`src/rtl/seq_divider.sv`:
```
// Sequential restoring divider: one quotient bit per cycle, optional two's-complement mode.
// Results and flags are held from completion until the next accepted start.
module seq_divider #(
  parameter int unsigned WIDTH     = 16,
  parameter int unsigned SIGNED_EN = 1
) (
  input  logic             clk,
  input  logic             rst,
  input  logic             start,
  input  logic             is_signed,
  input  logic [WIDTH-1:0] dividend,
  input  logic [WIDTH-1:0] divisor,
  output logic [WIDTH-1:0] quotient,
  output logic [WIDTH-1:0] remainder,
  output logic             busy,
  output logic             done,
  output logic             div_by_zero,
  output logic             ovf
);

  localparam int unsigned CW = $clog2(WIDTH + 1);
  localparam int unsigned TW = WIDTH + 2;
  localparam logic [WIDTH-1:0] MIN_NEG = {1'b1, {(WIDTH-1){1'b0}}};

  typedef enum logic [1:0] {
    IDLE  = 2'd0,
    ITER  = 2'd1,
    FIXUP = 2'd2,
    DONE  = 2'd3
  } state_t;

  state_t           state;
  state_t           state_nxt;
  logic [CW-1:0]    cnt;
  logic [WIDTH-1:0] dvd_sh;
  logic [WIDTH-1:0] dvs;
  logic [WIDTH:0]   prem;
  logic             neg_q;
  logic             neg_r;
  logic             ovf_pend;

  logic             sgn_mode_c;
  logic             a_neg_c;
  logic             b_neg_c;
  logic [WIDTH-1:0] mag_a_c;
  logic [WIDTH-1:0] mag_b_c;
  logic [TW-1:0]    trial_c;
  logic             trial_ge_c;

  // Operand magnitudes and one restoring trial step
  always_comb begin
    sgn_mode_c = (SIGNED_EN != 0) && is_signed;
    a_neg_c    = sgn_mode_c && dividend[WIDTH-1];
    b_neg_c    = sgn_mode_c && divisor[WIDTH-1];
    mag_a_c    = a_neg_c ? -dividend : dividend;
    mag_b_c    = b_neg_c ? -divisor : divisor;
    trial_c    = {prem, dvd_sh[WIDTH-1]};
    trial_ge_c = (trial_c >= TW'(dvs));
  end

  // Next-state logic
  always_comb begin
    state_nxt = state;
    case (state)
      IDLE:  if (start) state_nxt = (divisor == '0) ? DONE : ITER;
      ITER:  if (cnt == CW'(1)) state_nxt = FIXUP;
      FIXUP: state_nxt = DONE;
      DONE:  state_nxt = IDLE;
      default: state_nxt = IDLE;
    endcase
  end

  // State register
  always_ff @(posedge clk or negedge rst) begin
    if (!rst) begin
      state <= IDLE;
    end else begin
      state <= state_nxt;
    end
  end

  // Datapath and registered outputs; done trails the DONE state by one edge
  always_ff @(posedge clk or negedge rst) begin
    if (!rst) begin
      cnt         <= '0;
      dvd_sh      <= '0;
      dvs         <= '0;
      prem        <= '0;
      neg_q       <= 1'b0;
      neg_r       <= 1'b0;
      ovf_pend    <= 1'b0;
      quotient    <= '0;
      remainder   <= '0;
      busy        <= 1'b0;
      done        <= 1'b0;
      div_by_zero <= 1'b0;
      ovf         <= 1'b0;
    end else begin
      busy <= (state_nxt != IDLE);
      done <= (state == DONE);
      case (state)
        IDLE: begin
          if (start) begin
            dvd_sh      <= mag_a_c;
            dvs         <= mag_b_c;
            prem        <= '0;
            cnt         <= CW'(WIDTH);
            neg_q       <= a_neg_c ^ b_neg_c;
            neg_r       <= a_neg_c;
            ovf_pend    <= sgn_mode_c && (dividend == MIN_NEG) && (divisor == '1);
            ovf         <= 1'b0;
            div_by_zero <= (divisor == '0);
            if (divisor == '0) begin
              quotient  <= '1;
              remainder <= dividend;
            end
          end
        end
        ITER: begin
          prem   <= (WIDTH+1)'(trial_ge_c ? (trial_c - TW'(dvs)) : trial_c);
          dvd_sh <= {dvd_sh[WIDTH-2:0], trial_ge_c};
          cnt    <= cnt - CW'(1);
        end
        FIXUP: begin
          quotient  <= neg_q ? -dvd_sh : dvd_sh;
          remainder <= neg_r ? -prem[WIDTH-1:0] : prem[WIDTH-1:0];
          ovf       <= ovf_pend;
        end
        default: ;
      endcase
    end
  end

endmodule

```
`config.mk`:
```
export PLATFORM = ihp-sg13g2
export DESIGN_NAME = seq_divider
export DESIGN_NICKNAME = d
export VERILOG_FILES = /design/src/rtl/seq_divider.sv
export SDC_FILE = /design/constraint.sdc
export NUM_CORES = 1
export LEC_CHECK = 0
export BUFFER_PORTS_ARGS = -buffer_cell sg13g2_buf_2
export CAP_MARGIN = 40
export CORE_AREA = 22 22 166 169
export DETAILED_ROUTE_END_ITERATION = 12
export DIE_AREA = 0 0 188 191
export PLACE_DENSITY = 0.82
export SKIP_CTS_REPAIR_TIMING = 1
export SYNTH_ARGS = -nofsm -noshare
export SYNTH_HDL_FRONTEND = slang
export SYNTH_SLANG_ARGS = --single-unit
```
`constraint.sdc`:
```
create_clock -name clk -period 4.2 [get_ports clk]
set_clock_uncertainty 0.2 [all_clocks]
set_input_delay 0.21 -clock clk [delete_from_list [all_inputs] [get_ports clk]]
set_output_delay 0.21 -clock clk [all_outputs]
set_load 0.005 [all_outputs]
```
==> flow_summary.yaml, run 1 <==
placement:
  placed_area_mm2: 0.01162
  dp_hpwl_um: 16700
  io_buffers: 71
  place.gp.congestion: 0.5196
die:
  die-area_mm2: 0.03591
  n_tap_cell: 0
  die_w_um: 188
  boundaryPins: 72
  initial_core_util_pct: 53.83
  core_mm2: 0.02062
  row_count: 38
  die_y_um: 191
hold_path:
  holdCritStartpoint: "divisor[14]"
  hold_path_class: "input port to register"
timing:
  drv_fanout: 1
  relSlewSlack_pct: 82.38
  tns_ps: 0
  worst_pin_slew_ps: 441.9
  rsz0062_at_grt: "false"
  finalCritPeriodShare_pct: 58.62
  finalCriticalPeriod_ps: 2462
  holdWs_ps: -5.779
  final-hold-violation-count: 1
  drv_slew: 0
  setup_viol: 0
  fmax_mhz: 406.1
global_routing:
  grt_max_degree: 17
  grt_pass1_vias: 5075
  grt.overflow.total: 0
  antenna_found_initial: 0
  grt_util_metal4_pct: 0.1134
  grt_util_metal2_pct: 21.11
  grt_use_metal3_pct: 11.64
  gr-max-usage-layer: "Metal2"
  grt_pass1_wl_um: 32950
  grt_util_all_layers_pct: 7.914
worst_setup_path:
  path_buf_inv: 3
  slowest_delay_ps: 360
  critical_path_class: "input port to register"
  cp_top_family: "simple AND/OR/NAND/NOR gates"
  rr_startpoint: "dvd_sh[15]$_DFFE_PN0P_"
  critPathLaunch: "divisor[0]"
  crit_fanout: 8
  cp_cell_sequence: "dlygate4sd3_1 -> buf_2 -> nor4_2 -> and4_1 -> and4_1 -> nand2b_2 -> nor3_2 -> nand2b_2 -> nor4_2 -> nor2_2 -> buf_1 -> a221oi_1"
  r2r_slack_ps: 1890
  cp_data_arrival_time_ps: 2400
  crit_path_top_delay_cell: "dlygate4sd3_1"
  cp-start-kind: "input port"
  endpoint_kind: "register"
  required_ps: 4140
detailed_routing:
  avgRoutedWirePerCell_um: 25.00
  drtIter0Drc: 240
  via_per_inst: 6.355
  remaining_drc_errors: 0
  wirelength_um: 21550
  final_antenna_net_count: 0
  drt_first_pass_iters: 4
  dr_total_vias: 5478
synthesis:
  yosysSeqAreaShare_pct: 41.94
  yosysUniqueCellTypes: 35
  ys_warn_count: 1
  synthTopCellsByArea: "dfrbpq_1 42%, o21ai_1 7.2%, xnor2_1 6.4%, nand2_1 5.2%, xor2_1 4.3%"
  synth_top_area_share_pct: 41.94
  yosysTopAreaCell: "dfrbpq_1"
  syn_area_mm2: 0.01110
  syn-num-nets: 782
  syn_avg_cell_area_um2: 14.88
  ys_seq_elements: 95
  syn_inst: 746
finish:
  multi_input_area_mm2: 0.005648
  final_cell_mix: "95 x dfrbpq_1, 88 x o21ai_1, 80 x nand2_1, 71 x buf_2, 62 x nor2_1"
  final_nets: 899
  drive_gt1_share_pct: 11.37
  fin_area_mm2: 0.01285
  syn_to_final_growth_pct: 15.79
  nFillCells: 1054
  regArea_mm2: 0.004654
  antennaDiodeCount: 0
  final_common_cell: "dfrbpq_1"
pwr:
  p_leak_nw: 572.4
  switching_share_pct: 31.49
  p_sw_w: 0.001466
  peakVddDrop_uv: 9800
  clockPowerShare_pct: 18.0
  p_int_w: 0.003190
  power_density_mw_per_mm2: 362.4
  seq_power_share_pct: 43.8
  p_comb_share_pct: 38.2
clock_network:
  htree_num_levels: 4
  clockRootBuffer: "buf_8"
  clk_latency_ps: 300
  cts.path.max_buffers: 2
  cts_tree: "built"
  path_clk_slew_ps: 30
  clock-sinks: 95
  cts_buffers: 17
flow_run:
  max-cap-violations: 0
status:
  violations: "negative hold slack, max-fanout violations"
  status: "finished, violations left"
-- power groups by stage --
stage	Combinational (W)	Sequential, W	Clock [W]
floorplan	0.00147	0.00191	0
global placement	0.00170	0.00204	0
detailed placement	0.00174	0.00205	0
CTS	0.00176	0.00204	0.000846
global route	0.00197	0.00208	0.000877
finish	0.00178	0.00204	0.000837
-- sequential cells by signal, summed over array words and instances, names as in the netlist, 2 cells and up --
register,flops
cnt,5
prem,17
dvd_sh,16
state,2
dvs,16
remainder,16
quotient,16
-- through the flow --
stage	worst slack (ps)	hold slack (ps)	utilization, %	cells	total power, W
after floorplan	2345	62.47	-	746	0.003376
after global placement	1869	73.27	56.37	815	0.003738
after detailed placement	1822	86.56	56.37	815	0.003785
after CTS	1897	-97.45	60.03	833	0.004644
after global routing	1574	3.200	62.33	862	0.004928
final	1738	-5.779	62.33	862	0.004656
-- synth_stat cells --
cell type and number:
a21o_1 7, a21oi_1 28, a21oi_2 2, a221oi_1 17, a22oi_1 29, and2_1 5
and3_1 2, and4_1 5, buf_1 50, buf_2 5, buf_4 2, buf_8 5
dfrbpq_1 95, inv_1 44, mux2_1 15, nand2_1 80, nand2b_1 25, nand2b_2 2
nand3_1 16, nand3b_1 2, nand4_1 6, nor2_1 62, nor2_2 1, nor2b_1 20
nor2b_2 1, nor3_1 20, nor3_2 1, nor4_1 6, nor4_2 3, o21ai_1 88
or2_1 5, or3_1 5, or4_1 10, xnor2_1 49, xor2_1 33
-- layer usage --
layer | vias to the layer above | share of wire [%] | wire (µm)
Metal1 | 2836 | - | -
Metal2 | 2471 | 54 | 11580
Metal3 | 171 | 42 | 8992
Metal4 | 0 | 4.5 | 979
Metal5 | - | 0 | 0
-- cell type report --
type	count	share of cell area, %
multi-input cells	545	43.96
flip-flops and latches	95	36.22
repair buffers	160	12.09
clock buffers	17	5.832
inverters	44	1.864
clock inverters	1	0.04236
-- cells by family after synthesis --
kind of cell	share of synthesized area, %
buffers and inverters	7.162
flip-flops	41.94
AO/OA/AOI/OAI	15.61
AND/OR/NAND/NOR	22.11
multiplexers	2.453
XOR/XNOR	10.73
-- final timing paths --
check | to | cells after the start
setup / recovery | remainder[3]$_DFFE_PN0P_ | 12
hold / removal | dvs[14]$_DFFE_PN0P_ | 3
setup reg to reg | prem[6]$_DFFE_PN0P_ | 12
hold reg to reg | prem[16]$_DFFE_PN0P_ | 2
max in group asynchronous | dvs[10]$_DFFE_PN0P_ | 5
min in group asynchronous | dvd_sh[2]$_DFFE_PN0P_ | 2
-- tightest hold or removal path: cells and delay by family --
kind	cells	cell delay, ps
AOI/OAI and AO/OA	1	60
buffers and inverters	1	90
xor gates and xnor gates	1	100
Note: power is estimated with default switching activity, not from simulation.
==> inputs of run 2 (changes only) <==
- ABC_AREA: not set -> 1
- CORE_AREA: 22 22 166 169 -> 22 22 164 167
- DIE_AREA: 0 0 188 191 -> 0 0 186 189
- PLACE_DENSITY: 0.82 -> 0.83
- clock period: 4.2 -> 2.3 ns (I/O delays scaled with it)
==> run 2 against run 1 <==
Effect of this change: the run ends with negative hold slack, max-fanout violations, negative setup slack unresolved; power rose by 100%; flip-flop and latch count unchanged; worst setup slack lost 1900 ps; critical endpoint is now prem[1]$_DFFE_PN0P_; largest cell class unchanged; largest power group is now combinational logic.
==> flow_summary.yaml, run 2 <==
global_routing:
  grt_max_degree: 17
  grt_pass1_wl_um: 34550
  grt_util_all_layers_pct: 8.481
  antenna_found_initial: 0
  grt_pass1_vias: 5508
  grt.overflow.total: 0
finish:
  regArea_mm2: 0.004661
  final_common_cell: "buf_1"
  antennaDiodeCount: 0
  multi_input_area_mm2: 0.005182
  final_nets: 1070
  largest_register_ff_count: 17
  top_register: "prem"
  drive_gt1_share_pct: 16.75
  final_cell_mix: "133 x buf_1, 105 x nand2_1, 98 x inv_1, 93 x o21ai_1, 91 x dfrbpq_1"
  instances_no_fill: 1033
  nFillCells: 942
  syn_to_final_growth_pct: 28.55
synthesis:
  yosysMostFrequentCell: "nand2_1"
  synth_commonest_cells: "117 x nand2_1, 101 x inv_1, 95 x dfrbpq_1"
  synth_top_flop_cell: "dfrbpq_1"
  yosysUniqueCellTypes: 30
  yosysTopAreaCell: "dfrbpq_1"
  synthTopCellsByArea: "dfrbpq_1 43%, nand2_1 7.8%, o21ai_1 7.8%, a21oi_1 5.9%, xnor2_1 5.1%"
  syn-num-nets: 830
  syn_avg_cell_area_um2: 13.64
  syn_inst: 794
  ys_warn_count: 1
  synth_top_area_share_pct: 42.98
  syn_area_mm2: 0.01083
  ys_seq_elements: 95
  yosysSeqAreaShare_pct: 42.98
clock_network:
  htree_num_levels: 4
  clockRootBuffer: "buf_8"
  cts_tree: "built"
  cts.path.max_buffers: 2
  path_clk_slew_ps: 30
  clock-sinks: 95
  cts_buffers: 17
  clk_latency_ps: 300
die:
  die_w_um: 186
  initial_core_util_pct: 53.25
  die-area_mm2: 0.03515
  die_y_um: 189
  row_count: 38
  boundaryPins: 72
  n_tap_cell: 0
  core_mm2: 0.02034
timing:
  tns_ps: -132.6
  rsz0062_at_grt: "true"
  relSlewSlack_pct: 89.20
  worst_pin_slew_ps: 270.9
  drv_slew: 0
  setup_ws_ps: -132.6
  setup_viol: 1
  drv_fanout: 1
  fmax_mhz: 411.1
  finalCritPeriodShare_pct: 105.8
  final-hold-violation-count: 1
  finalCriticalPeriod_ps: 2433
  holdWs_ps: -9.438
placement:
  dpl.cell_count: 903
  dp_hpwl_um: 17600
  place.gp.congestion: 0.5221
  io_buffers: 71
worst_setup_path:
  required_ps: 2280
  endpoint_kind: "register"
  critical_path_class: "register to register"
  cp-start-kind: "register"
  cp_data_arrival_time_ps: 2410
  crit_fanout: 3
detailed_routing:
  via_per_inst: 6.093
  wirelength_um: 25520
  drtIter0Drc: 427
  final_antenna_net_count: 0
  wl_metal3_um: 10240
  wl_metal2_um: 13240
  drt_first_pass_iters: 5
  avgRoutedWirePerCell_um: 24.71
  dr_total_vias: 6294
  remaining_drc_errors: 0
  dr_wl_metal4_um: 1981
hold_path:
  hold_path_class: "input port to register"
status:
  status: "finished, violations left"
  violations: "negative hold slack, max-fanout violations, negative setup slack"
flow_run:
  max-cap-violations: 0
pwr:
  power_density_mw_per_mm2: 668.8
  p_leak_nw: 514.2
  peakVddDrop_uv: 9847
-- run 2: power by group --
part	internal (W)	switching, W	total, W
Clock	0.00104	0.000484	0.00153
Sequential	0.00328	0.000442	0.00372
Combinational	0.00186	0.00221	0.00406
-- run 2: layout make-up --
class	instances	area share, %
Inverter	114	4.887
Clock buffer	17	5.383
Sequential cell	95	33.48
Multi-Input combinational cell	546	37.22
Clock inverter	1	0.03910
Timing Repair Buffer	260	18.99
-- run 2: per-layer routing --
layer / track usage (%) / up-vias / part of all wire, %
Metal4: 0.2286 / 6 / 7.8
Metal5: 0 / - / 0.24
Metal2: 20.97 / 2836 / 52
Metal1: - / 3160 / -
Metal3: 13.51 / 292 / 40
-- run 2: stage by stage --
stage	cell area, µm²	total power (W)	util [%]	worst slack, ps
global placement	11670	0.006699	57.36	45.58
global route	13920	0.009853	68.45	-258.0
detailed placement	11670	0.006822	57.36	-45.45
floorplan	10830	0.005854	-	295.1
CTS	12420	0.008378	61.07	-20.01
finish	13920	0.009311	68.45	-132.6
-- run 2: kinds of logic (layout without fill, tap and decap cells) --
family,count (synthesis),after routing,synth area share [%]
xor gates and xnor gates,45,45,6.032
AOI/OAI and AO/OA,202,202,18.07
buffers and inverters,153,392,10.27
and+or+nand+nor,299,299,22.65
DFF,95,95,42.98
-- run 2: worst max-delay path: stages (launching register included) --
cell and delay (ps):
dfrbpq_1 180, inv_2 50, nor2_2 80, buf_1 100, buf_1 80, buf_1 60, buf_1 70, buf_1 80
buf_1 70, buf_1 70, buf_1 70, buf_1 70, buf_1 60, buf_1 60, buf_1 60, buf_1 70
buf_1 70, buf_1 60, buf_1 70, buf_1 90, buf_1 90, buf_1 100, nor2b_2 40, xor2_1 140
a21oi_2 90, o21ai_1 70, nand2_1 70
-- run 2: path summary, 6_finish.rpt --
path                                     startpoint                   endpoint  slack [ps]  cells after the start
hold / removal                          dividend[2]      dvd_sh[2]$_DFFE_PN0P_          -9                      5
max in group asynchronous                       rst  remainder[13]$_DFFE_PN0P_        1010                      5
setup / recovery                 dvs[1]$_DFFE_PN0P_        prem[1]$_DFFE_PN0P_        -130                     26
min in group asynchronous                       rst         dvs[7]$_DFFE_PN0P_         260                      2
hold reg to reg            quotient[10]$_DFFE_PN0P_   quotient[10]$_DFFE_PN0P_          90                      2
setup reg to reg                 dvs[1]$_DFFE_PN0P_        prem[1]$_DFFE_PN0P_        -130                     26
==> inputs of run 3 (changes only) <==
- RECOVER_POWER: not set -> 25
- SETUP_SLACK_MARGIN: not set -> 0.2
==> run 3 against run 2 <==
Effect of this change: the flow still finishes with violations (negative hold slack, max-fanout violations, negative setup slack); combinational power increased by 2%; sequential share of layout area is 0.40 points lower; sequential power is essentially flat; core utilization is 0.83 points higher; non-clock buffer count rose by 13; largest cell class unchanged; largest power group unchanged; highest routed layer unchanged.
==> flow_summary.yaml, run 3 (same netlist as run 2, synthesis figures left out) <==
status:
  status: "finished, violations left"
  violations: "negative hold slack, max-fanout violations, negative setup slack"
detailed_routing:
  remaining_drc_errors: 0
  via_per_inst: 6.155
  drt_first_pass_iters: 5
  dr_total_vias: 6438
  drtIter0Drc: 476
  avgRoutedWirePerCell_um: 25.18
  wirelength_um: 26340
  final_antenna_net_count: 0
die:
  initial_core_util_pct: 53.25
  die_w_um: 186
  core_mm2: 0.02034
  boundaryPins: 72
  row_count: 38
  n_tap_cell: 0
  die-area_mm2: 0.03515
  die_y_um: 189
pwr:
  power_density_mw_per_mm2: 667.6
  switching_share_pct: 34.04
  p_leak_nw: 507.5
  clockPowerShare_pct: 16.3
  p_sw_w: 0.003202
  finalPower_w: 0.009408
  peakVddDrop_uv: 9653
  p_comb_share_pct: 44.2
  seq_power_share_pct: 39.5
  p_int_w: 0.006205
worst_setup_path:
  cp-start-kind: "input port"
  critical_path_class: "input port to register"
  cp_cell_sequence: "buf_2 -> dlygate4sd3_1 -> inv_1 -> nand2b_1 -> nor2_2 -> inv_2 -> nor2_2 -> nand3_1 -> nand2b_1 -> nor2_2 -> inv_2 -> nor2_2 -> nand2b_2 -> nor2_2 -> inv_1 -> nor2_2 -> inv_2 -> nor2_2 -> inv_2 -> nor3_2 -> nor2_2 -> buf_2 -> a22oi_1"
  path_buf_inv: 9
  cp_common_cell: "nor2_2"
  cp_data_arrival_time_ps: 2350
  required_ps: 2260
  cp_top_family: "simple AND/OR/NAND/NOR gates"
  crit_path_top_delay_cell: "dlygate4sd3_1"
  crit_fanout: 8
  slowest_delay_ps: 400
  endpoint_kind: "register"
  r2r_slack_ps: -70
timing:
  tns_ps: -1289
  final-hold-violation-count: 2
  rsz0062_at_grt: "true"
  finalCriticalPeriod_ps: 2389
  fmax_mhz: 418.6
  relSlewSlack_pct: 87.74
  setup_ws_ps: -88.81
  drv_fanout: 1
  worst_pin_slew_ps: 307.3
  setup_viol: 31
  holdWs_ps: -12.00
  drv_slew: 0
  finalCritPeriodShare_pct: 103.9
clock_network:
  cts_buffers: 17
  path_clk_slew_ps: 30
  htree_num_levels: 4
  clock-sinks: 95
  clockRootBuffer: "buf_8"
  cts.path.max_buffers: 2
  cts_tree: "built"
  clk_latency_ps: 300
finish:
  final_common_cell: "buf_1"
  utilization_pct: 69.28
  largest_register_ff_count: 17
  drive_gt1_share_pct: 15.77
  antennaDiodeCount: 0
  final_nets: 1083
  syn_to_final_growth_pct: 30.11
  top_register: "prem"
  final_cell_mix: "171 x buf_1, 100 x nand2_1, 93 x o21ai_1, 91 x inv_1, 91 x dfrbpq_1"
global_routing:
  grt_util_all_layers_pct: 8.481
  grt_pass1_vias: 5508
  grt_pass1_wl_um: 34550
  grt.overflow.total: 0
  antenna_found_initial: 0
  grt_max_degree: 17
hold_path:
  hold_path_class: "input port to register"
flow_run:
  max-cap-violations: 0
placement:
  place.gp.congestion: 0.5221
  io_buffers: 71
  dp_hpwl_um: 17600
[run 3: cell count changes in the layout (fill, tap and decap cells not counted), moves of 3 or more]
| cell | change |
|---|---|
| nand2_2 | +5 |
| inv_2 | +6 |
| a21oi_1 | -3 |
| buf_2 | -30 |
| inv_1 | -7 |
| nand2_1 | -5 |
| a21oi_2 | +3 |
| buf_1 | +38 |
| buf_8 | +3 |
[run 3: final cells by class]
cell class	count	area [µm²]
Clock buffer	17	749.3
Clock inverter	1	5.443
Fill cell	921	6249
Inverter	114	704.0
Multi-Input combinational cell	546	5224
Sequential cell	95	4661
Timing Repair Buffer	273	2747
[run 3: final timing paths]
| kind | from | end | cells after the start |
|---|---|---|---|
| setup / recovery | divisor[3] | quotient[1]$_DFFE_PN0P_ | 23 |
| hold / removal | dividend[2] | dvd_sh[2]$_DFFE_PN0P_ | 5 |
| setup reg to reg | dvs[1]$_DFFE_PN0P_ | prem[1]$_DFFE_PN0P_ | 26 |
| hold reg to reg | quotient[13]$_DFFE_PN0P_ | quotient[13]$_DFFE_PN0P_ | 2 |
| max in group asynchronous | rst | remainder[13]$_DFFE_PN0P_ | 5 |
| min in group asynchronous | rst | dvs[7]$_DFFE_PN0P_ | 2 |
[run 3: worst min-delay path, stage by stage]
cell	delay, ps
buf_2	50
inv_1	60
xnor2_1	90
o21ai_1	70
o21ai_1	40
[run 3: power by group through the flow]
stage	combinational, W	sequential [W]	clock (W)
4_1_cts	0.00315	0.00369	0.00154
5_1_grt	0.00458	0.00379	0.00160
3_5_place_dp	0.00312	0.00370	0
2_1_floorplan	0.00233	0.00352	0
6_report	0.00416	0.00372	0.00153
3_3_place_gp	0.00302	0.00368	0
[run 3: through the flow]
| stage | instances | setup slack [ps] | instance area, µm² |
|---|---|---|---|
| final | 1046 | -88.81 | 14090 |
| after global routing | 1046 | -217.3 | 14090 |
| after CTS | 921 | -20.01 | 12420 |
| after detailed placement | 903 | -45.45 | 11670 |
| after global placement | 903 | 45.58 | 11670 |
| after floorplan | 794 | 295.1 | 10830 |
[run 3: per-layer routing]
metal	vias to the layer above	wire (µm)	track usage (%)
Metal5	-	108	0
Metal4	12	2253	0.2286
Metal3	356	10410	13.51
Metal2	2877	13570	20.97
Metal1	3193	-	-
